===== src/rtl/stopwatch_lap.sv =====
// MM:SS stopwatch with four 7-segment digit outputs and a lap-time buffer.
// Time advances one second every TICK_CYCLES clocks while running; laps read back as BCD.
module stopwatch_lap #(
  parameter int TICK_CYCLES    = 50000000,
  parameter int LAP_DEPTH      = 8,
  parameter bit SEG_ACTIVE_LOW = 1'b1
) (
  input  logic                         clk,
  input  logic                         rst,
  input  logic                         start,
  input  logic                         pause,
  input  logic                         clear,
  input  logic                         lap_store,
  input  logic                         rd_en,
  input  logic [$clog2(LAP_DEPTH)-1:0] rd_addr,
  output logic [15:0]                  rd_data,
  output logic                         rd_valid,
  output logic [6:0]                   sec1,
  output logic [6:0]                   sec2,
  output logic [6:0]                   min1,
  output logic [6:0]                   min2,
  output logic                         tick,
  output logic                         wrap,
  output logic                         running,
  output logic [$clog2(LAP_DEPTH):0]   lap_count,
  output logic                         lap_full,
  output logic                         lap_ovf
);

  localparam int              AW         = $clog2(LAP_DEPTH);
  localparam int              PW         = $clog2(TICK_CYCLES);
  localparam logic [PW-1:0]   PRESC_LAST = PW'(TICK_CYCLES - 1);
  localparam logic [AW:0]     LAP_MAX    = (AW+1)'(LAP_DEPTH);

  typedef enum logic [1:0] {IDLE, RUN, PAUSE} state_t;

  state_t        state, state_nxt;
  logic [PW-1:0] presc;
  logic [3:0]    d_sec1, d_sec2, d_min1, d_min2;
  logic [15:0]   time_bcd;
  logic [15:0]   lap_mem [LAP_DEPTH];
  logic          lap_req;

  // NOTE: sequential state uses non-blocking assignments so every register samples pre-edge values.
  always_ff @(posedge clk or negedge rst) begin
    if (!rst) state <= IDLE;
    else      state <= state_nxt;
  end

  // NOTE: every combinational output gets a default first, so no path can infer a latch.
  always_comb begin
    state_nxt = state;
    if (clear) begin
      state_nxt = IDLE;
    end else begin
      case (state)
        IDLE:    if (start) state_nxt = RUN;
        RUN:     if (pause) state_nxt = PAUSE;
        PAUSE:   if (start) state_nxt = RUN;
        default: state_nxt = IDLE;
      endcase
    end
  end

  always_comb begin
    running = 1'b0;
    tick    = 1'b0;
    wrap    = 1'b0;
    if (state == RUN) begin
      running = 1'b1;
      tick    = (presc == PRESC_LAST);
      wrap    = tick && d_sec1 == 4'd9 && d_sec2 == 4'd5 && d_min1 == 4'd9 && d_min2 == 4'd5;
    end
  end

  // Prescaler and BCD time; IDLE always holds 00:00 with the prescaler at zero.
  always_ff @(posedge clk or negedge rst) begin
    if (!rst) begin
      presc  <= '0;
      d_sec1 <= '0;
      d_sec2 <= '0;
      d_min1 <= '0;
      d_min2 <= '0;
    end else if (clear || state == IDLE) begin
      presc  <= '0;
      d_sec1 <= '0;
      d_sec2 <= '0;
      d_min1 <= '0;
      d_min2 <= '0;
    end else if (state == RUN) begin
      if (tick) begin
        presc <= '0;
        if (d_sec1 != 4'd9) begin
          d_sec1 <= d_sec1 + 4'd1;
        end else begin
          d_sec1 <= '0;
          if (d_sec2 != 4'd5) begin
            d_sec2 <= d_sec2 + 4'd1;
          end else begin
            d_sec2 <= '0;
            if (d_min1 != 4'd9) begin
              d_min1 <= d_min1 + 4'd1;
            end else begin
              d_min1 <= '0;
              d_min2 <= (d_min2 == 4'd5) ? 4'd0 : d_min2 + 4'd1;
            end
          end
        end
      end else begin
        presc <= presc + 1'b1;
      end
    end
  end

  assign time_bcd = {d_min2, d_min1, d_sec2, d_sec1};
  assign lap_req  = lap_store && !clear && state != IDLE;
  assign lap_full = (lap_count == LAP_MAX);

  always_ff @(posedge clk or negedge rst) begin
    if (!rst) begin
      lap_count <= '0;
      lap_ovf   <= 1'b0;
    end else if (clear) begin
      lap_count <= '0;
      lap_ovf   <= 1'b0;
    end else if (lap_req) begin
      if (lap_full) lap_ovf   <= 1'b1;
      else          lap_count <= lap_count + 1'b1;
    end
  end

  // NOTE: the buffer has no reset; reads beyond lap_count are masked to zero instead.
  always_ff @(posedge clk) begin
    if (lap_req && !lap_full) lap_mem[lap_count[AW-1:0]] <= time_bcd;
  end

  always_ff @(posedge clk or negedge rst) begin
    if (!rst) begin
      rd_valid <= 1'b0;
      rd_data  <= '0;
    end else begin
      rd_valid <= rd_en;
      if (rd_en) rd_data <= ({1'b0, rd_addr} < lap_count) ? lap_mem[rd_addr] : 16'h0000;
    end
  end

  function automatic logic [6:0] seg_encode(input logic [3:0] d);
    logic [6:0] s;
    case (d)
      4'd0:    s = 7'b1111110;
      4'd1:    s = 7'b0110000;
      4'd2:    s = 7'b1101101;
      4'd3:    s = 7'b1111001;
      4'd4:    s = 7'b0110011;
      4'd5:    s = 7'b1011011;
      4'd6:    s = 7'b1011111;
      4'd7:    s = 7'b1110000;
      4'd8:    s = 7'b1111111;
      4'd9:    s = 7'b1111011;
      default: s = 7'b0000001;
    endcase
    return SEG_ACTIVE_LOW ? ~s : s;
  endfunction

  assign sec1 = seg_encode(d_sec1);
  assign sec2 = seg_encode(d_sec2);
  assign min1 = seg_encode(d_min1);
  assign min2 = seg_encode(d_min2);

endmodule


===== config.mk =====
export PLATFORM = ihp-sg13g2
export DESIGN_NAME = stopwatch_lap
export DESIGN_NICKNAME = d
export VERILOG_FILES = /design/src/rtl/stopwatch_lap.sv
export SDC_FILE = /design/constraint.sdc
export NUM_CORES = 1
export LEC_CHECK = 0
export ABC_AREA = 1
export BUFFER_PORTS_ARGS = -buffer_cell sg13g2_buf_2
export CORE_MARGIN = 25
export CORE_UTILIZATION = 40
export DETAILED_ROUTE_END_ITERATION = 10
export GPL_ROUTABILITY_DRIVEN = 0
export HOLD_SLACK_MARGIN = 0.06
export PLACE_DENSITY_LB_ADDON = 0.1
export SLEW_MARGIN = 30
export SYNTH_ARGS = -nofsm -noshare
export SYNTH_HDL_FRONTEND = slang
export SYNTH_SLANG_ARGS = --single-unit

===== constraint.sdc =====
create_clock -name clk -period 1.16 [get_ports clk]
set_input_delay 0.116 -clock clk [delete_from_list [all_inputs] [get_ports clk]]
set_output_delay 0.116 -clock clk [all_outputs]
set_load 0.1 [all_outputs]

Word level (Yosys, flattened, before mapping)

Memory sizes are Yosys's and may differ from the RTL's.
Cells that the tools add are included.

Memories: 5
Word-level logic and storage cells: 108
Bits in registers: 66
Bits in read-only memories: 448
Input port bits: 10
Memory bits (writable): 128
Output and inout bits: 54

Memories:

| memory           | depth | bits a word | rd ports | clocked after memory_dff | write ports | RTL line | RTL |
|---|---|---|---|---|---|---|---|
| lap_mem          | 8     | 16          | 1        | 0                        | 1           | 41       | `logic [15:0] lap_mem [LAP_DEPTH];` |
| (name not given) | 16    | 7           | 1        | 0                        | 0           | 149      | `case (d)` |
| (name not given) | 16    | 7           | 1        | 0                        | 0           | 149      |  |
| (name not given) | 16    | 7           | 1        | 0                        | 0           | 149      |  |
| (name not given) | 16    | 7           | 1        | 0                        | 0           | 149      |  |

Bitwise logic cells: 4
Order comparisons: 1
Add/sub/neg operators: 6
Equality and inequality tests: 17
Mux-type cells: 41
Reductions and logical operators: 24

Operator list:

| kind                  | number |
|---|---|
| $mux 4                | 25 |
| $mux 26               | 3 |
| $not 7->7             | 4 |
| $add 26x1->26 const B | 1 |
| $eq 26x26->1 const B  | 1 |
| $add 4x1->4 const B   | 5 |
| $mux 16               | 1 |
| $eq 4x4->1 const B    | 3 |
| $reduce_bool 2->1     | 5 |
| $eq 4x3->1 const B    | 2 |
| $mux 1                | 8 |
| $ne 2x2->1 const B    | 4 |
| $ne 4x4->1 const B    | 2 |
| $reduce_and 2->1      | 4 |
| $logic_and 1x1->1     | 7 |
| $mux 2                | 3 |
| $reduce_and 5->1      | 1 |
| $lt 3x4->1            | 1 |
| $ne 4x3->1 const B    | 1 |
| $pmux 2 s2            | 1 |
| $reduce_and 4->1      | 1 |
| $ne 3x1->1 const B    | 1 |
| $ne 3x3->1 const B    | 1 |
| $reduce_and 3->1      | 1 |
| other kinds (6)       | 7 |

Logic depth before layout (Yosys ltp)

Word-level depth: 8
Gate-level depth with buffers: 13
Depth with buffers taken out: 12

Worst setup path before layout

No wires, ideal clock.

Path kind: register to output
From: reg state[0]
To: out wrap
Path buffers: 0
Arrival: 1.883 ns
Cell stages (with the launch flop): 7
Slack: -0.839 ns
Path through: dfrbpq_1 -> inv_2 -> nor2_2 -> nand3_1 -> nor3_2 -> nand2_2 -> nor3_1

Longest elaborated chain between the ends: 2

Ends and longest elaborated chain:

| element                  | RTL line | RTL |
|---|---|---|
| start: declaration       | 37       | `state_t state, state_nxt;` |
| start signal: assignment | 47       | `else state <= state_nxt;` |
| $eq 2x1->1               | 69       | `if (state == RUN) begin` |
| $mux 1                   | 69       |  |
| end: declaration         | 23       | `output logic wrap,` |

No other way between the ends.

Worst setup path in the final report

From: reg d_min2[0]
To: out wrap

Longest elaborated chain between the ends: 3

Ends and longest elaborated chain:

| element                  | RTL line | RTL |
|---|---|---|
| start: declaration       | 39       | `logic [3:0] d_sec1, d_sec2, d_min1, d_min2;` |
| start signal: assignment | 105      | `d_min2 <= (d_min2 == 4'd5) ? 4'd0 : d_min2 + 4'd1;` |
| $eq 4x3->1               | 72       | `wrap = tick && d_sec1 == 4'd9 && d_sec2 == 4'd5 && d_min1 == 4'd9 && d_min2 == 4'd5;` |
| $logic_and 1x1->1        | 72       |  |
| $mux 1                   | 69       |  |

No other way between the ends.

==> metrics.md <==
| Metric | Value |
|---|---|
| Vias | `9258` |
| Yosys cell types | `32` |
| CTS sink count | `194` |
| Sequential fraction of the synthesis area | `53.7%` |
| Period minus WS final | `1.45 ns` |
| Total GRT Usage | `7.63%` |
| Fin Hold WS | `0.111 ns` |
| CP Class | `reg -> out` |
| Syn Area/Cell | `15.1 sq um` |
| Fin. Hold Viols | `0` |
| TritonRoute pass-1 iters | `5` |
| Initial Utilization | `40.6%` |
| Yosys top cell area share | `53.7%` |
| Hold WC Path Type | `in -> reg` |
| Setup crit end kind | `primary output` |
| # diodes | `0` |
| Area delta synth->final | `48.4%` |
| Routed wire length | `40200 microns` |
| Most crowded layer after global routing | `Metal2` |
| Root buffer cell | `buf_8` |
| Count of nets after finishing | `1720` |
| Avg WL per Cell | `23.5 microns` |
| Number of global-route vias before repair | `9330` |
| Maxcap violations | `0` |
| Number of cell rows | `55` |
| FMAX | `0.688 GHz` |
| Port bufs | `63` |
| Clock Skew | `0.00380 ns` |
| Worst skew pair latency | `0.37 ns` |
| CP cell instances | `inv_1 > nor4_1 > nand3_1 > nor3_2 > buf_16` |
| Metal2 Resource Use GR | `19.0%` |
| Slowest cell on crit path | `nor4_1` |
| Die W | `260 microns` |
| Tcrit/Tclk final | `125%` |
| RSZ-0062 raised after global routing | `true` |
| N_taps | `0` |
| Grt Metal4 use | `0.0252%` |
| Area leader, netlist | `dfrbpq_1` |
| DP Wirelength | `28300 microns` |
| Post-route insts no fill | `1713` |
| PwrDens | `682 nW/um^2` |
| Slew Limit Fails | `0` |
| Final setup fails | `194` |
| Critical path peak fanout | `2` |
| Die span in y | `260 microns` |
| Synth Flop Type | `dfrbpq_1` |
| Yosys warns | `1` |
| Core area | `43600 sq um` |
| Initial DRC count | `496` |
| Global-route wire length before repair | `61700 microns` |
| Worst-margin pin slew | `0.288 ns` |
| Cells after Synth | `1169` |
| Final ANT Viol Nets | `0` |
| Metal3 usage | `12.1%` |
| Top post-synthesis cells by count | `216 x o21ai_1, 194 x dfrbpq_1, 170 x nand2_1` |
| Cell count after placement | `1527` |
| Initial antenna violation count | `0` |
| Final Total Pwr | `17900 uW` |
| Worst setup SP type | `flop` |
| Synth top area cells | `dfrbpq_1 54%, o21ai_1 11%, nand2_1 7.0%` |
| Delay-heaviest family, CP | `simple AND/OR/NAND/NOR gates` |
| Total global routing overflow | `0` |
| Pin count of the biggest net entering global routing | `17` |
| Failing checks | `max-fanout violations, negative setup slack` |
| Slack of the critical path | `-0.294 ns` |
| Run status | `finished with violations` |
| Num ports | `64` |
| Post-synthesis cell area | `17700 sq um` |
| Peak per-stage delay on the critical path | `0.25 ns` |
| CTS clk-pin slew, worst paths | `0.03 ns` |
| Die area | `67700 sq um` |
| Worst endpoint required time | `1.04 ns` |
| Residual DRC | `0` |
| Flop-to-flop setup slack | `-0.25 ns` |
| Pre-CTS setup slack | `-0.159 ns` |
| Longest Clk Path Bufs | `3` |
| CTS tree | `done` |
| Pins over their fanout limit | `1` |
| CTS buffer count | `49` |
| Yosys reg bits | `194` |
| Crit path buffers/inverters | `2` |
| Maximum vdd ir drop | `0.0130 V` |
| Crit path arrival time | `1.34 ns` |
| Layout cell share with drive strength beyond 1 | `28.1%` |
| Top-count cell post-synth | `o21ai_1` |
| Fill cells | `2293` |
| Slew HR | `88.5%` |
| CTS H-Tree Depth | `5` |
| Leak | `1.30 uW` |
| Via/cell ratio | `5.40` |
## per-stage QoR
step	util [%]	area, sq um	TNS [ns]
after floorplan	-	19200	-10.76
after global placement	49.2	21400	-11.16
after detailed placement	49.2	21400	-16.87
after CTS	58.1	25300	-31.57
after global routing	60.2	26300	-45.34
final	60.2	26300	-24.86
## registers in the layout (all words and copies together) (netlist names)
register,count
lap_mem,128
presc,26
rd_data,16
d_min1,4
d_min2,4
d_sec1,4
d_sec2,4
lap_count,4
state,2
lap_ovf,1
rd_valid,1
## report_power, final
part	total (uW)	internal (uW)	switching (uW)
registers	9300	9240	57.3
logic	2340	990	1350
clock network	6250	4130	2120
## per-layer routing
metal | routed length, microns | part of all wire, %
Metal2 | 21900 | 54
Metal3 | 17400 | 43
Metal4 | 983 | 2.4
Metal5 | 19 | 0.047
## worst register-to-register path, stage by stage (launching register included)
cell      delay (ns)
dfrbpq_1        0.19
nand2_2         0.06
inv_2           0.03
nand2_2         0.06
nor4_2          0.15
nand2_2         0.10
buf_1           0.08
buf_2           0.07
nand2_2         0.04
nand2_2         0.07
nor2_2          0.11
buf_1           0.10
inv_2           0.04
nor2_2          0.06
nand2_2         0.05
a21oi_2         0.06
## logic make-up (layout without fill, tap and decap cells)
logic type / Yosys count / count (layout) / synth area share [%]
AO/OA/AOI/OAI: 333 / 333 / 17.3
XOR/XNOR: 5 / 5 / 0.410
buffers and inverters: 209 / 626 / 8.26
flip-flops: 194 / 194 / 53.7
other: 1 / 128 / 0.0410
AND/OR/NAND/NOR: 427 / 427 / 20.3
## path summary, 6_finish.rpt
| kind | startpoint | to | depth (start not counted) |
|---|---|---|---|
| setup reg to reg | presc[21]$_DFFE_PN0P_ | d_min1[2]$_DFFE_PN0P_ | 15 |
| hold / removal | rd_addr[1] | rd_data[2]$_DFFE_PN0P_ | 4 |
| setup / recovery | d_min2[0]$_DFFE_PN0P_ | wrap | 5 |
| max in group asynchronous | rst | rd_data[12]$_DFFE_PN0P_ | 4 |
| hold reg to reg | lap_mem[2][10]$_DFFE_PP_ | lap_mem[2][10]$_DFFE_PP_ | 2 |
| min in group asynchronous | rst | presc[25]$_DFFE_PN0P_ | 2 |
## cells in the final DEF, fill, tap and decap left out, types with 16 or more instances in the layout
master	netlist	layout
buf_2	15	66
a21oi_1	106	78
dfrbpq_2	0	20
buf_16	0	40
buf_1	60	237
nor2_1	62	20
nand2_1	170	132
a21oi_2	1	29
inv_2	8	34
buf_8	5	138
dfrbpq_1	194	174
nand3_1	55	55
nor3_2	3	16
nand2_2	13	51
nand2b_1	67	67
inv_1	115	79
o21ai_1	216	216
tiehi	1	128
nor2_2	7	49
## timing repair
item | in CTS | in global routing
setup buffers | 105 | 51
hold endpoints to repair | 15 | 0
gates resized for setup | 226 | 103
pin swaps | 69 | 65
hold buffers | 5 | 0
setup endpoints to repair | 193 | 204
## cell type report
cell class	count	area (sq um)	area share, %
Clock buffer	52	1530	5.81
Tie cell	128	929	3.54
Timing Repair Buffer	447	6130	23.4
Multi-Input combinational cell	765	7260	27.6
Sequential cell	194	9540	36.3
Clock inverter	2	10.9	0.0415
Inverter	125	855	3.26
Note: power is estimated with default switching activity, not from simulation.
